## src/rtl/dstrb_pkg.sv

```systemverilog
// Shared types and default constants for the data-rate strobe generator.
// The optional data_stb output is controlled by the DATA_STB_EN macro in the top.
package dstrb_pkg;

  localparam int CNT_W       = 8;
  localparam int DIV_DEFAULT = 32;

  typedef enum logic [1:0] {
    IDLE = 2'd0,
    HIGH = 2'd1,
    LOW  = 2'd2
  } state_e;

endpackage

```

## src/rtl/data_strobe_gen_if.sv

```systemverilog
// Divider-load handshake between a controller (master) and data_strobe_gen (slave).
interface data_strobe_gen_if #(
  parameter int CNT_W = dstrb_pkg::CNT_W
);

  logic [CNT_W-1:0] div_half;
  logic             div_load;
  logic             div_ack;
  logic             div_err;

  modport master (output div_half, output div_load, input div_ack, input div_err);
  modport slave  (input div_half, input div_load, output div_ack, output div_err);

endinterface

```

## src/rtl/strobe_half_cnt.sv

```systemverilog
// Half-period counter: counts up to cmp and then holds there until it is cleared.
// tc flags the last cycle of the current half-period.
module strobe_half_cnt #(
  parameter int CNT_W = 8
) (
  input  logic             clk,
  input  logic             rst_n,
  input  logic             clr,
  input  logic [CNT_W-1:0] cmp,
  output logic             tc
);

  localparam logic [CNT_W-1:0] ONE = {{(CNT_W-1){1'b0}}, 1'b1};

  logic [CNT_W-1:0] cnt_q;
  logic [CNT_W-1:0] cnt_d;

  assign tc = (cnt_q == cmp);

  always_comb begin
    cnt_d = cnt_q;
    if (clr) begin
      cnt_d = '0;
    end else if (!tc) begin
      cnt_d = cnt_q + ONE;
    end
  end

  always_ff @(posedge clk or negedge rst_n) begin
    if (!rst_n) begin
      cnt_q <= '0;
    end else begin
      cnt_q <= cnt_d;
    end
  end

endmodule

```

## src/rtl/data_strobe_gen.sv

```systemverilog
// Programmable square-wave strobe generator with glitch-free run-time divider update.
// Define DATA_STB_EN to add the data_stb output (pulse on every clk_data rising edge).
module data_strobe_gen #(
  parameter int CNT_W       = dstrb_pkg::CNT_W,
  parameter int DIV_DEFAULT = dstrb_pkg::DIV_DEFAULT
) (
  input  logic               clk,
  input  logic               rst_n,
  input  logic               en,
  data_strobe_gen_if.slave   div_if,
  output logic               busy,
  output logic               clk_data
`ifdef DATA_STB_EN
  , output logic             data_stb
`endif
);

  import dstrb_pkg::*;

  localparam logic [CNT_W-1:0] ONE = {{(CNT_W-1){1'b0}}, 1'b1};

  state_e           state_q, state_d;
  logic [CNT_W-1:0] div_cur_q, div_cur_d;
  logic [CNT_W-1:0] div_pend_q, div_pend_d;
  logic             pend_q, pend_d;
  logic             ack_q, ack_d;
  logic             err_q, err_d;
  logic             clk_data_q, clk_data_d;
  logic             cnt_clr;
  logic             tc;
  logic             apply;

  strobe_half_cnt #(.CNT_W(CNT_W)) u_half_cnt (
    .clk   (clk),
    .rst_n (rst_n),
    .clr   (cnt_clr),
    .cmp   (div_cur_q - ONE),
    .tc    (tc)
  );

  // A stop request is only honoured at the end of LOW, so the last pulse is whole.
  always_comb begin
    state_d = state_q;
    cnt_clr = 1'b0;
    case (state_q)
      IDLE: begin
        cnt_clr = 1'b1;
        if (en) state_d = HIGH;
      end
      HIGH: begin
        if (tc) begin
          cnt_clr = 1'b1;
          state_d = LOW;
        end
      end
      LOW: begin
        if (tc) begin
          cnt_clr = 1'b1;
          state_d = en ? HIGH : IDLE;
        end
      end
      default: begin
        cnt_clr = 1'b1;
        state_d = IDLE;
      end
    endcase
    clk_data_d = (state_d == HIGH);
  end

  // Apply happens before the load so a coincident load stays pending for the next period.
  always_comb begin
    div_cur_d  = div_cur_q;
    div_pend_d = div_pend_q;
    pend_d     = pend_q;
    ack_d      = 1'b0;
    err_d      = err_q;
    apply      = pend_q && ((state_q == IDLE) || ((state_q == LOW) && (state_d == HIGH)));
    if (apply) begin
      div_cur_d = div_pend_q;
      pend_d    = 1'b0;
    end
    if (div_if.div_load) begin
      if (div_if.div_half != '0) begin
        div_pend_d = div_if.div_half;
        pend_d     = 1'b1;
        ack_d      = 1'b1;
        err_d      = 1'b0;
      end else begin
        err_d = 1'b1;
      end
    end
  end

  always_ff @(posedge clk or negedge rst_n) begin
    if (!rst_n) begin
      state_q    <= IDLE;
      div_cur_q  <= CNT_W'(DIV_DEFAULT);
      div_pend_q <= '0;
      pend_q     <= 1'b0;
      ack_q      <= 1'b0;
      err_q      <= 1'b0;
      clk_data_q <= 1'b0;
    end else begin
      state_q    <= state_d;
      div_cur_q  <= div_cur_d;
      div_pend_q <= div_pend_d;
      pend_q     <= pend_d;
      ack_q      <= ack_d;
      err_q      <= err_d;
      clk_data_q <= clk_data_d;
    end
  end

`ifdef DATA_STB_EN
  logic data_stb_q, data_stb_d;

  assign data_stb_d = (state_d == HIGH) && (state_q != HIGH);

  always_ff @(posedge clk or negedge rst_n) begin
    if (!rst_n) begin
      data_stb_q <= 1'b0;
    end else begin
      data_stb_q <= data_stb_d;
    end
  end

  assign data_stb = data_stb_q;
`endif

  assign busy           = (state_q != IDLE);
  assign clk_data       = clk_data_q;
  assign div_if.div_ack = ack_q;
  assign div_if.div_err = err_q;

endmodule

```

## src/flat_wrapper.sv

```systemverilog
// flat-port wrapper written by rule: the top's interface ports become plain ports
module data_strobe_gen_flat import dstrb_pkg::*;
#(
  parameter int CNT_W       = dstrb_pkg::CNT_W,
  parameter int DIV_DEFAULT = dstrb_pkg::DIV_DEFAULT
)
  (clk, rst_n, en, busy, clk_data, div_if_div_half, div_if_div_load, div_if_div_ack, div_if_div_err);
  data_strobe_gen_if #(.CNT_W(CNT_W)) div_if_i ();
  input  logic clk;
  input  logic rst_n;
  input  logic en;
  output logic busy;
  output logic clk_data;
  input wire logic [$bits(div_if_i.div_half)-1:0] div_if_div_half;
  input wire logic [$bits(div_if_i.div_load)-1:0] div_if_div_load;
  output wire logic [$bits(div_if_i.div_ack)-1:0] div_if_div_ack;
  output wire logic [$bits(div_if_i.div_err)-1:0] div_if_div_err;
  assign div_if_i.div_half = div_if_div_half;
  assign div_if_i.div_load = div_if_div_load;
  assign div_if_div_ack = div_if_i.div_ack;
  assign div_if_div_err = div_if_i.div_err;
  data_strobe_gen #(.CNT_W(CNT_W), .DIV_DEFAULT(DIV_DEFAULT)) u_core (.clk(clk), .rst_n(rst_n), .en(en), .div_if(div_if_i), .busy(busy), .clk_data(clk_data));
endmodule
```

## config.mk

```make
export PLATFORM = ihp-sg13g2
export DESIGN_NAME = data_strobe_gen_flat
export DESIGN_NICKNAME = d
export VERILOG_FILES = /design/src/rtl/dstrb_pkg.sv /design/src/rtl/data_strobe_gen_if.sv /design/src/rtl/strobe_half_cnt.sv /design/src/rtl/data_strobe_gen.sv /design/src/flat_wrapper.sv
export SDC_FILE = /design/constraint.sdc
export NUM_CORES = 1
export LEC_CHECK = 0
export ABC_CLOCK_PERIOD_IN_PS = 2700
export BUFFER_PORTS_ARGS = -buffer_cell sg13g2_buf_4
export CORE_MARGIN = 24
export CORE_UTILIZATION = 30
export CTS_CLUSTER_SIZE = 6
export DETAILED_ROUTE_END_ITERATION = 10
export PLACE_DENSITY_LB_ADDON = 0.05
export RECOVER_POWER = 100
export SLEW_MARGIN = 0
export SYNTH_ARGS = -nofsm -noshare
export SYNTH_HDL_FRONTEND = slang
export SYNTH_SLANG_ARGS = --single-unit
export TNS_END_PERCENT = 5
```

## constraint.sdc

```tcl
create_clock -name clk -period 2.7 [get_ports clk]
set_clock_uncertainty 0.05 [all_clocks]
set_input_delay 0.135 -clock clk [delete_from_list [all_inputs] [get_ports clk]]
set_output_delay 0.135 -clock clk [all_outputs]
set_load 0.05 [all_outputs]
```

==> summary.txt, run 1 <==
Status
  • Status: finished, final reports clean

Timing
  • Max-fanout violation count: 0
  • Final period util: 0.6440
  • Worst Tran Pin Value: between 500 and 600 ps
  • Unrepaired setup endpoints after global routing: no
  • Sum Neg Setup Slack: 0 ps
  • Setup slack after layout: 961.2 ps
  • Rel. slew slack: 0.7994
  • Setup violations, final: 0
  • Period minus WS final: 1739 ps
  • Final Max Tran Viols: 0
  • Hold Violations, Final: 0
  • Fmax: 0.5751 GHz

Place
  • IO Port Bufs: 15
  • Placed Instances: 150
  • Pre-CTS setup slack: between 1000 and 1500 ps
  • Hpwl dp: 3017 um
  • Final Wtd Congestion: 0.4634

Detailed routing
  • Metal2 WL: 1932 um
  • Via-to-Cell Ratio: 6.167
  • Drt drc: 0
  • Post-DRT Antenna Nets: 0
  • Avg WL per Cell: 24.35 um
  • Via count: about 1000
  • Iter 0 DRT Violations: 50
  • Final WL: 3944 um
  • Metal3 WL post-DR: 1960 um
  • Routed wl Metal4: roughly 51 um
  • First-pass detailed-route iteration total: 4

Global route
  • Antenna violations before repair: 0
  • Vias in the first global route: 1099
  • Grt total ovfl: 0
  • First-pass GRT wire length: 6624 um
  • Tot GR Track Use: 0.03209
  • Largest net degree at the start of global routing: 9

Synthesis
  • Syn nets: ~150
  • Netlist cell types: 26
  • Flops & latches, synth: 29
  • Synth Cell Area: 2566 um2
  • Post-Syn Instances: 134
  • Most common cell in the netlist: dfrbpq_1
  • Share of the synthesized area in the top cell type: 0.5538
  • Avg Inst Size Synth: 19.15 um2
  • Synth top cells by count: dfrbpq_1 (29), mux2_1 (16), nor2_1 (13)
  • Synth area leader: dfrbpq_1
  • Register area share after synthesis: 0.5538
  • Top_reg_cell synth: dfrbpq_1
  • Top cells by area, synth: dfrbpq_1 (55%), mux2_1 (11%), nor2_1 (3.7%)
  • Yosys warns: 1

Layout
  • Fin cells: 162
  • Fraction of layout cells with a size suffix above 1: 0.1111
  • Area grow syn2layout: 12.38%
  • Layout Nets: 173
  • Ant diodes: 0
  • Final Util: 0.3598

CTS
  • Number of hold buffers added after cts: 0
  • Clock Latency Late Sink: roughly 220 ps
  • Clk slew on worst S/H paths: 40 ps
  • Clk sinks: 29
  • CTS tree: done
  • # Post-CTS Setup Buffers: 0
  • Clock Tree Buf Depth: 2
  • H-tree depth: 3
  • Root Driver: buf_4
  • CTS Buf Count: 9
  • Post-CTS sizing: 0

Floorplanning
  • Die area: slightly below 20000 um2
  • # IOs: 16
  • Height of the die: 140.5 um
  • Starting Density: 0.3202
  • # Taps: 0
  • Die Width: ~140 um
  • FP Rows: 23
  • Core ar.: between 8000 and 9000 um2

Critical path
  • CP Launch Point: u_core.div_cur_q[1]
  • CP Class: reg -> reg
  • CP arrival: 1790 ps
  • Startpoint types: flip-flop
  • Critical path required time: roughly 2800 ps
  • Crit. End Element: flip-flop
  • Reg-to-reg startpoint: u_core.div_cur_q[1]
  • Worst-path maximum fanout: 8

Power and ir drop
  • Power Internal: 1085 uW
  • Cell area power density: around 500 nW/um2
  • Clock Power Share: 0.157
  • VDD IR max: 3676 uV
  • Overall Power: 1450 uW
  • P_leak: 0.3362 uW
  • Sequential share of power: 0.581
  • Gate power share: 0.262
  • Switching part of the total: 0.2511
  • Sw Pwr: 364.0 uW

Hold path
  • Min-delay src: div_if_div_half[5]
  • Hold crit path type: in -> reg

Job
  • Number of max-cap violations: 0
## worst max-delay path, cell delays in order (launching register included)
cell      delay, ps
dfrbpq_1        230
nor4_1          290
xnor2_1         120
o21ai_1         110
a22oi_1         140
o21ai_1         440
mux2_1          250
## stage by stage
stage	cell area (um2)	hold slack, ps
global route	2883	8.172
finish	2883	27.18
CTS	2930	15.58
global placement	2783	235.9
detailed placement	2783	251.1
floorplan	2566	180.6
## final cells by class
type / instances / area [um2]
flip-flops and latches: 29 / 1421
inverters: 11 / 59.88
repair buffers: 19 / 210.5
clock inverters: 3 / 16.33
multi-input cells: 91 / 1045
fillers: 503 / 5129
clock buffers: 9 / 130.6
## layer usage
layer / global-route usage / vias up / part of all wire
Metal1: - / 534 / -
Metal2: 0.07606 / 455 / 0.49
Metal3: 0.05406 / 10 / 0.50
Metal4: 0.0007042 / 0 / 0.013
Metal5: 0 / - / 0
## cell usage in the layout, fill, tap and decap left out, drive strengths merged, types with 2 or more instances in the layout
cell,Yosys,routed
xnor2,6,6
nor3,2,2
nor4,5,5
a21o,2,2
inv,11,14
nor2,13,13
nor2b,9,9
nand2b,3,3
o21ai,6,6
nand3,2,2
mux2,16,16
or2,4,4
dfrbpq,29,29
nand2,3,3
buf,3,27
xor2,5,5
a22oi,4,4
a21oi,5,5
## power by group through the flow
| stage | logic (uW) | registers (uW) | clock network, uW |
|---|---|---|---|
| floorplan | 313 | 837 | 0 |
| global placement | 387 | 852 | 0 |
| detailed placement | 388 | 853 | 0 |
| CTS | 390 | 848 | 234 |
| global route | 426 | 861 | 256 |
| finish | 380 | 843 | 227 |
## cell families (layout without fill, tap and decap cells)
logic type / count (synthesis) / count (layout) / synth area share
AOI/OAI and AO/OA: 18 / 18 / 0.07137
buffers and inverters: 14 / 42 / 0.03466
DFF: 29 / 29 / 0.5538
and+or+nand+nor: 46 / 46 / 0.1648
xor gates and xnor gates: 11 / 11 / 0.06224
muxes: 16 / 16 / 0.1132
## state kept, by name (all words and copies together) (netlist names)
register	count
u_core.div_cur_q	8
u_core.div_pend_q	8
u_core.u_half_cnt.cnt_q	8
u_core.clk_data	1
u_core.div_if.div_ack	1
u_core.div_if.div_err	1
u_core.pend_q	1
u_core.state_q	1
## final timing paths
kind                                              end  slack (ps)  cells after the start
setup / recovery                  u_core.div_cur_q[0]         960                      6
hold reg to reg                 u_core.div_if.div_err         250                      2
hold / removal                   u_core.div_pend_q[5]          30                      3
max in group asynchronous  u_core.u_half_cnt.cnt_q[5]        2090                      2
setup reg to reg                  u_core.div_cur_q[0]         960                      6
min in group asynchronous               u_core.pend_q         200                      1
(Power assumes the default switching activity.)
==> inputs of run 2 (changes only) <==
--- a/config.mk
+++ b/config.mk
@@ -5,7 +5,7 @@
 export SDC_FILE = /design/constraint.sdc
 export NUM_CORES = 1
 export LEC_CHECK = 0
-export ABC_CLOCK_PERIOD_IN_PS = 2700
+export ABC_CLOCK_PERIOD_IN_PS = 1700
 export BUFFER_PORTS_ARGS = -buffer_cell sg13g2_buf_4
 export CORE_MARGIN = 24
 export CORE_UTILIZATION = 30
==> constraint.sdc (replaced) <==
create_clock -name clk -period 1.7 [get_ports clk]
set_clock_uncertainty 0.05 [all_clocks]
set_input_delay 0.085 -clock clk [delete_from_list [all_inputs] [get_ports clk]]
set_output_delay 0.085 -clock clk [all_outputs]
set_load 0.05 [all_outputs]
==> run 2 against run 1 <==
Effect of this change:
- sequential cell count is the same
- highest routed layer unchanged
- cell area grew 6.0%
- global-route usage grew 0.082 points
==> summary.txt, run 2 (synthesis results as in run 1) <==
Layout
  • Largest regs: u_core.div_cur_q: 8 flops, u_core.div_pend_q: 8 flops, u_core.u_half_cnt.cnt_q: 8 flops
  • Area grow syn2layout: 19.09%
  • Layout Nets: 184 (+6.4%)
  • Final instance area: 3055 um2 (+6.0%)
  • Fraction of layout cells with a size suffix above 1: 0.1098 (-0.001285)
  • Most common cell after layout, fill and taps aside: dfrbpq_1
  • Ant diodes: 0 (unchanged)
  • Most frequent cells in the layout: dfrbpq_1 (29), buf_4 (18), mux2_1 (16)

CTS
  • Root Driver: buf_4
  • Clock Tree Buf Depth: 2 (unchanged)
  • Clock Latency Late Sink: 220 ps (about the same)
  • Clk sinks: 29 (unchanged)
  • Clk slew on worst S/H paths: 40 ps (about the same)
  • Number of hold buffers added after cts: 7 (+7)
  • H-tree depth: 3 (unchanged)
  • CTS Buf Count: 9 (unchanged)
  • CTS tree: done
  • Post-CTS sizing: 0 (unchanged)
  • # Post-CTS Setup Buffers: 0 (unchanged)

Timing
  • Final period util: 0.9116 (+0.2676)
  • Worst Tran Pin Value: 272.3 ps (-230.6 ps)
  • Max-fanout violation count: 0 (unchanged)
  • Rel. slew slack: 0.8914 (+0.09195)
  • Setup violations, final: 0 (unchanged)
  • Hold Violations, Final: 0 (unchanged)
  • Sum Neg Setup Slack: 0 ps (unchanged)
  • Unrepaired setup endpoints after global routing: no
  • Final Max Tran Viols: 0 (unchanged)
  • Fmax: 0.6452 GHz (+12%)
  • Period minus WS final: 1550 ps (-189.0 ps)

Global route
  • Tot GR Track Use: 0.03291 (+0.0008177)
  • Largest net degree at the start of global routing: 9 (unchanged)
  • Antenna violations before repair: 0 (unchanged)
  • First-pass GRT wire length: 6926 um (+4.6%)
  • Vias in the first global route: 1123 (+2.2%)
  • Grt total ovfl: 0 (unchanged)

Detailed routing
  • Metal3 WL post-DR: 1912 um (-2.4%)
  • Routed wl Metal4: 28 um (-45%)
  • Via-to-Cell Ratio: 5.780 (-6.3%)
  • Metal2 WL: 2224 um (+15%)
  • Iter 0 DRT Violations: 79 (+58%)
  • First-pass detailed-route iteration total: 4 (unchanged)
  • Via count: 1000 (+0.10%)
  • Post-DRT Antenna Nets: 0 (unchanged)
  • Avg WL per Cell: 24.07 um (-1.1%)
  • Drt drc: 0 (unchanged)
  • Final WL: 4164 um (+5.6%)

Critical path
  • Top Family by Delay on Critical Path: compound AO/OA/AOI/OAI gates
  • Critical path required time: 1750 ps (-1000 ps)
  • Worst path max stage delay: 240 ps (-200 ps)
  • Crit. End Element: flip-flop
  • Critical path depth: 7 (+1)
  • Worst-path maximum fanout: 8 (unchanged)
  • Startpoint types: flip-flop
  • CP max-delay cell: nor4_2
  • FF-to-FF path depth: 7 (+1)
  • CP Cell Sequence: nor4_2 -> xnor2_1 -> o21ai_1 -> a22oi_1 -> o21ai_1 -> buf_1 -> mux2_1
  • CP arrival: 1600 ps (-190 ps)
  • Cell mode on critical path: o21ai_1
  • CP Class: reg -> reg
  • CP bufs+invs: 1 (+1)

Floorplanning
  • Height of the die: 140.5 um (unchanged)
  • Die Width: 140.5 um (unchanged)
  • Die area: 19730 um2 (unchanged)
  • FP Rows: 23 (unchanged)
  • Core ar.: 8012 um2 (unchanged)
  • # Taps: 0 (unchanged)
  • Starting Density: 0.3202 (unchanged)
  • # IOs: 16 (unchanged)

Status
  • Status: finished, final reports clean

Job
  • Number of max-cap violations: 0 (unchanged)

Power and ir drop
  • Gate power share: 0.270 (+0.008)
  • Clock Power Share: 0.156 (about the same)
  • Overall Power: 2340 uW (+61%)
  • P_leak: 0.3243 uW (-3.5%)
  • Cell area power density: 765.7 nW/um2 (+52%)
  • VDD IR max: 3219 uV (-12%)
  • Sw Pwr: 598.4 uW (+64%)
  • Sequential share of power: 0.574 (-0.007)
  • Power Internal: 1741 uW (+60%)
  • Switching part of the total: 0.2558 (+0.004668)

Place
  • Hpwl dp: 3163 um (+4.9%)
  • Final Wtd Congestion: 0.4629 (-0.11%)
  • IO Port Bufs: 15 (unchanged)
  • Placed cell areas: 2798 um2 (+0.52%)

Hold path
  • Hold crit path type: in -> reg
  • Hold Path Cell Cnt: 2 (-1)
## run 2: final cells by class
cell class / instances / area [um2]
Fill cell: 508 / 4957
Clock inverter: 3 / 16.33
Inverter: 11 / 59.88
Clock buffer: 9 / 130.6
Multi-Input combinational cell: 91 / 1056
Sequential cell: 29 / 1421
Timing Repair Buffer: 30 / 372.0
## run 2: power by group through the flow
stage          registers (uW)  logic, uW  clock network, uW
5_1_grt                  1370        699                413
3_5_place_dp             1360        631                  0
2_1_floorplan            1330        496                  0
6_report                 1340        632                365
4_1_cts                  1350        644                382
3_3_place_gp             1360        613                  0
## run 2: routing by layer
metal	part of all wire	vias up	GRT usage
Metal5	0	-	0
Metal4	0.0067	0	0
Metal3	0.46	10	0.05783
Metal2	0.53	430	0.07559
Metal1	-	560	-
## run 2: final timing paths
kind / start / end / slack, ps
min: div_if_div_half[0] / u_core.div_pend_q[0] / 20
max in group asynchronous: rst_n / u_core.u_half_cnt.cnt_q[5] / 1160
max: u_core.div_cur_q[2] / u_core.div_cur_q[7] / 150
min reg2reg: u_core.div_if.div_err / u_core.div_if.div_err / 250
min in group asynchronous: rst_n / u_core.div_cur_q[0] / 140
max reg2reg: u_core.div_cur_q[2] / u_core.div_cur_q[7] / 150
## run 2: metrics by stage
step / util / std cells / hold WS (ps) / worst slack (ps)
finish: 0.3813 / 173 / 20.04 / 150.2
global route: 0.3813 / 173 / 1.382 / 13.24
CTS: 0.3818 / 171 / 0.1233 / 160.1
detailed placement: 0.3492 / 152 / 208.2 / 177.0
global placement: 0.3492 / 152 / 202.5 / 238.5
floorplan: - / 134 / 130.6 / 458.4
==> inputs of run 3 (changes only) <==
--- a/config.mk
+++ b/config.mk
@@ -7,7 +7,6 @@
 export LEC_CHECK = 0
 export ABC_CLOCK_PERIOD_IN_PS = 1700
 export BUFFER_PORTS_ARGS = -buffer_cell sg13g2_buf_4
-export CORE_MARGIN = 24
 export CORE_UTILIZATION = 30
 export CTS_CLUSTER_SIZE = 6
 export DETAILED_ROUTE_END_ITERATION = 10
==> run 3 against run 2 <==
Effect of this change:
- setup slack improved by 58 ps
- combinational power fell by 1%
- maximum frequency rose by 3.9%
- global-route usage rose by 0.76 points
- non-clock buffer count rose by 2
- sequential power barely moved
- sequential share of layout area fell by 0.36 points
- critical path depth did not move
- via count rose by 0.10%
- sequential cell count did not move
- final cell count rose by 1.2%
- routed wire length rose by 0.50%
- critical path type unchanged
==> summary.txt, run 3 (synthesis results as in run 1) <==
Status
  • Status: finished, final reports clean

CTS
  • Root Driver: buf_4
  • CTS Buf Count: 9 (unchanged)
  • Clk sinks: 29 (unchanged)
  • H-tree depth: 3 (unchanged)
  • Clock Tree Buf Depth: 2 (unchanged)
  • Clk slew on worst S/H paths: 40 ps (about the same)
  • Clock Latency Late Sink: 220 ps (about the same)
  • CTS tree: done

Layout
  • Register area: 1421 um2 (unchanged)
  • Fin cells: 175 (+1.2%)
  • Layout Nets: 186 (+1.1%)
  • Largest regs: u_core.div_cur_q: 8 flops, u_core.div_pend_q: 8 flops, u_core.u_half_cnt.cnt_q: 8 flops
  • Area taken by multi-input logic gates: 1056 um2 (unchanged)
  • Fraction of layout cells with a size suffix above 1: 0.1086 (-0.001255)
  • Fillcell total: 531 (+4.5%)
  • Final instance area: 3079 um2 (+0.77%)
  • Ant diodes: 0 (unchanged)
  • Area grow syn2layout: 20.01%
  • Most common cell after layout, fill and taps aside: dfrbpq_1
  • Most frequent cells in the layout: dfrbpq_1 (29), buf_4 (18), mux2_1 (16)

Floorplanning
  • Height of the die: 127.5 um (-9.3%)
  • # Taps: 0 (unchanged)
  • Die area: 16250 um2 (-18%)
  • FP Rows: 24 (+4.3%)
  • Starting Density: 0.3069 (-0.01334)
  • # IOs: 16 (unchanged)
  • Core ar.: 8361 um2 (+4.3%)
  • Die Width: 127.5 um (-9.3%)

Place
  • Placed cell areas: 2805 um2 (+0.26%)
  • IO Port Bufs: 15 (unchanged)
  • Placed Instances: 153 (+0.66%)
  • Final Wtd Congestion: 0.5069 (+9.5%)
  • Hpwl dp: 3083 um (-2.5%)

Critical path
  • CP max-delay cell: dfrbpq_1
  • FF-to-FF path depth: 7 (unchanged)
  • Worst path max stage delay: 240 ps (about the same)
  • Reg-to-reg startpoint: u_core.div_cur_q[2]
  • Worst-path maximum fanout: 8 (unchanged)
  • Top Family by Delay on Critical Path: compound AO/OA/AOI/OAI gates
  • Critical path required time: 1760 ps (about the same)
  • Cell mode on critical path: o21ai_1
  • CP Class: reg -> reg
  • Crit. End Element: flip-flop
  • Startpoint types: flip-flop
  • CP bufs+invs: 1 (unchanged)
  • Reg-to-reg endpoint: u_core.div_cur_q[2]
  • CP arrival: 1550 ps (-50 ps)
  • R2r setup slk: 210 ps (+60 ps)
  • CP Cell Sequence: nor4_2 -> xnor2_1 -> o21ai_1 -> a22oi_1 -> o21ai_1 -> buf_1 -> mux2_1

Global route
  • Largest net degree at the start of global routing: 9 (unchanged)
  • Vias in the first global route: 1102 (-1.9%)
  • Tot GR Track Use: 0.04050 (+0.007587)
  • First-pass GRT wire length: 6840 um (-1.2%)
  • Antenna violations before repair: 0 (unchanged)
  • Grt total ovfl: 0 (unchanged)

Timing
  • Hold Violations, Final: 0 (unchanged)
  • Worst hold slack: 9.544 ps (-10.49 ps)
  • Final period util: 0.8777 (-0.03398)
  • Sum Neg Setup Slack: 0 ps (unchanged)
  • Period minus WS final: 1492 ps (-57.77 ps)
  • Final Max Tran Viols: 0 (unchanged)
  • Max-fanout violation count: 0 (unchanged)
  • Rel. slew slack: 0.8783 (-0.01307)
  • Setup violations, final: 0 (unchanged)
  • Unrepaired setup endpoints after global routing: no
  • Worst Tran Pin Value: 305.1 ps (+32.78 ps)
  • Fmax: 0.6702 GHz (+3.9%)

Hold path
  • Hold worst-path end: u_core.div_if.div_err
  • Hold crit path type: in -> reg
  • Min-delay src: div_if_div_load
  • Hold Path Cell Cnt: 3 (+1)

Detailed routing
  • Iter 0 DRT Violations: 50 (-37%)
  • Drt drc: 0 (unchanged)
  • Via count: 1001 (+0.10%)
  • Post-DRT Antenna Nets: 0 (unchanged)
  • Avg WL per Cell: 23.91 um (-0.64%)
  • First-pass detailed-route iteration total: 4 (unchanged)
  • Via-to-Cell Ratio: 5.720 (-1.0%)
  • Final WL: 4185 um (+0.50%)

Power and ir drop
  • Overall Power: 2343 uW (+0.13%)
  • VDD IR max: 4397 uV (+37%)
  • Cell area power density: 760.8 nW/um2 (-0.64%)
  • P_leak: 0.3457 uW (+6.6%)

Job
  • Number of max-cap violations: 0 (unchanged)
## run 3: timing repair
action                                 in CTS  in global routing
hold buffers                                6                  4
endpoints found under the hold margin       6                  4
resized for setup                           0                  0
setup buffers                               0                  0
## run 3: worst reg2reg max path, delay by kind of cell (launching register included)
family                 cells  stage delay [ps]
AO/OA/AOI/OAI              3              340
XOR/XNOR                   1              100
buffers and inverters      1              210
flip-flops                 1              240
multiplexers               1              210
AND/OR/NAND/NOR            1              220
## run 3: stage by stage
step | util | setup slack [ps]
final | 0.3683 | 208.0
after detailed placement | 0.3355 | 220.9
after global routing | 0.3683 | 116.5
after global placement | 0.3355 | 247.2
after floorplan | - | 458.4
after CTS | 0.3648 | 203.0
## run 3: report_power, final
group	internal [uW]	total (uW)	switching (uW)
combinational	343	625	282
sequential	1200	1350	144
clock	198	372	173
total	1740	2340	600
## run 3: how the worst max path moves through the flow
| stage | from | endpoint | slack, ps | cells after the start |
|---|---|---|---|---|
| floorplan | u_core.clk_data | u_core.div_cur_q[1] | 460 | 5 |
| global placement | u_core.div_cur_q[1] | u_core.div_cur_q[3] | 250 | 7 |
| detailed placement | u_core.div_cur_q[1] | u_core.div_cur_q[2] | 220 | 7 |
| CTS | u_core.div_cur_q[1] | u_core.div_cur_q[6] | 200 | 7 |
| global route | u_core.div_cur_q[2] | u_core.div_cur_q[5] | 120 | 7 |
| finish | u_core.div_cur_q[2] | u_core.div_cur_q[2] | 210 | 7 |
## run 3: layout make-up
type | instances | area share
Multi-Input combinational cell | 91 | 0.3430
Clock inverter | 3 | 0.005303
Inverter | 11 | 0.01945
Sequential cell | 29 | 0.4614
Clock buffer | 9 | 0.04243
Timing Repair Buffer | 32 | 0.1285
## run 3: per-layer routing
metal   routed length, um  global-route usage  up-vias
Metal3               1856             0.06401        4
Metal4                 10                   0        0
Metal2               2318              0.1025      436
Metal5                  0                   0        -
Metal1                  -                   -      561
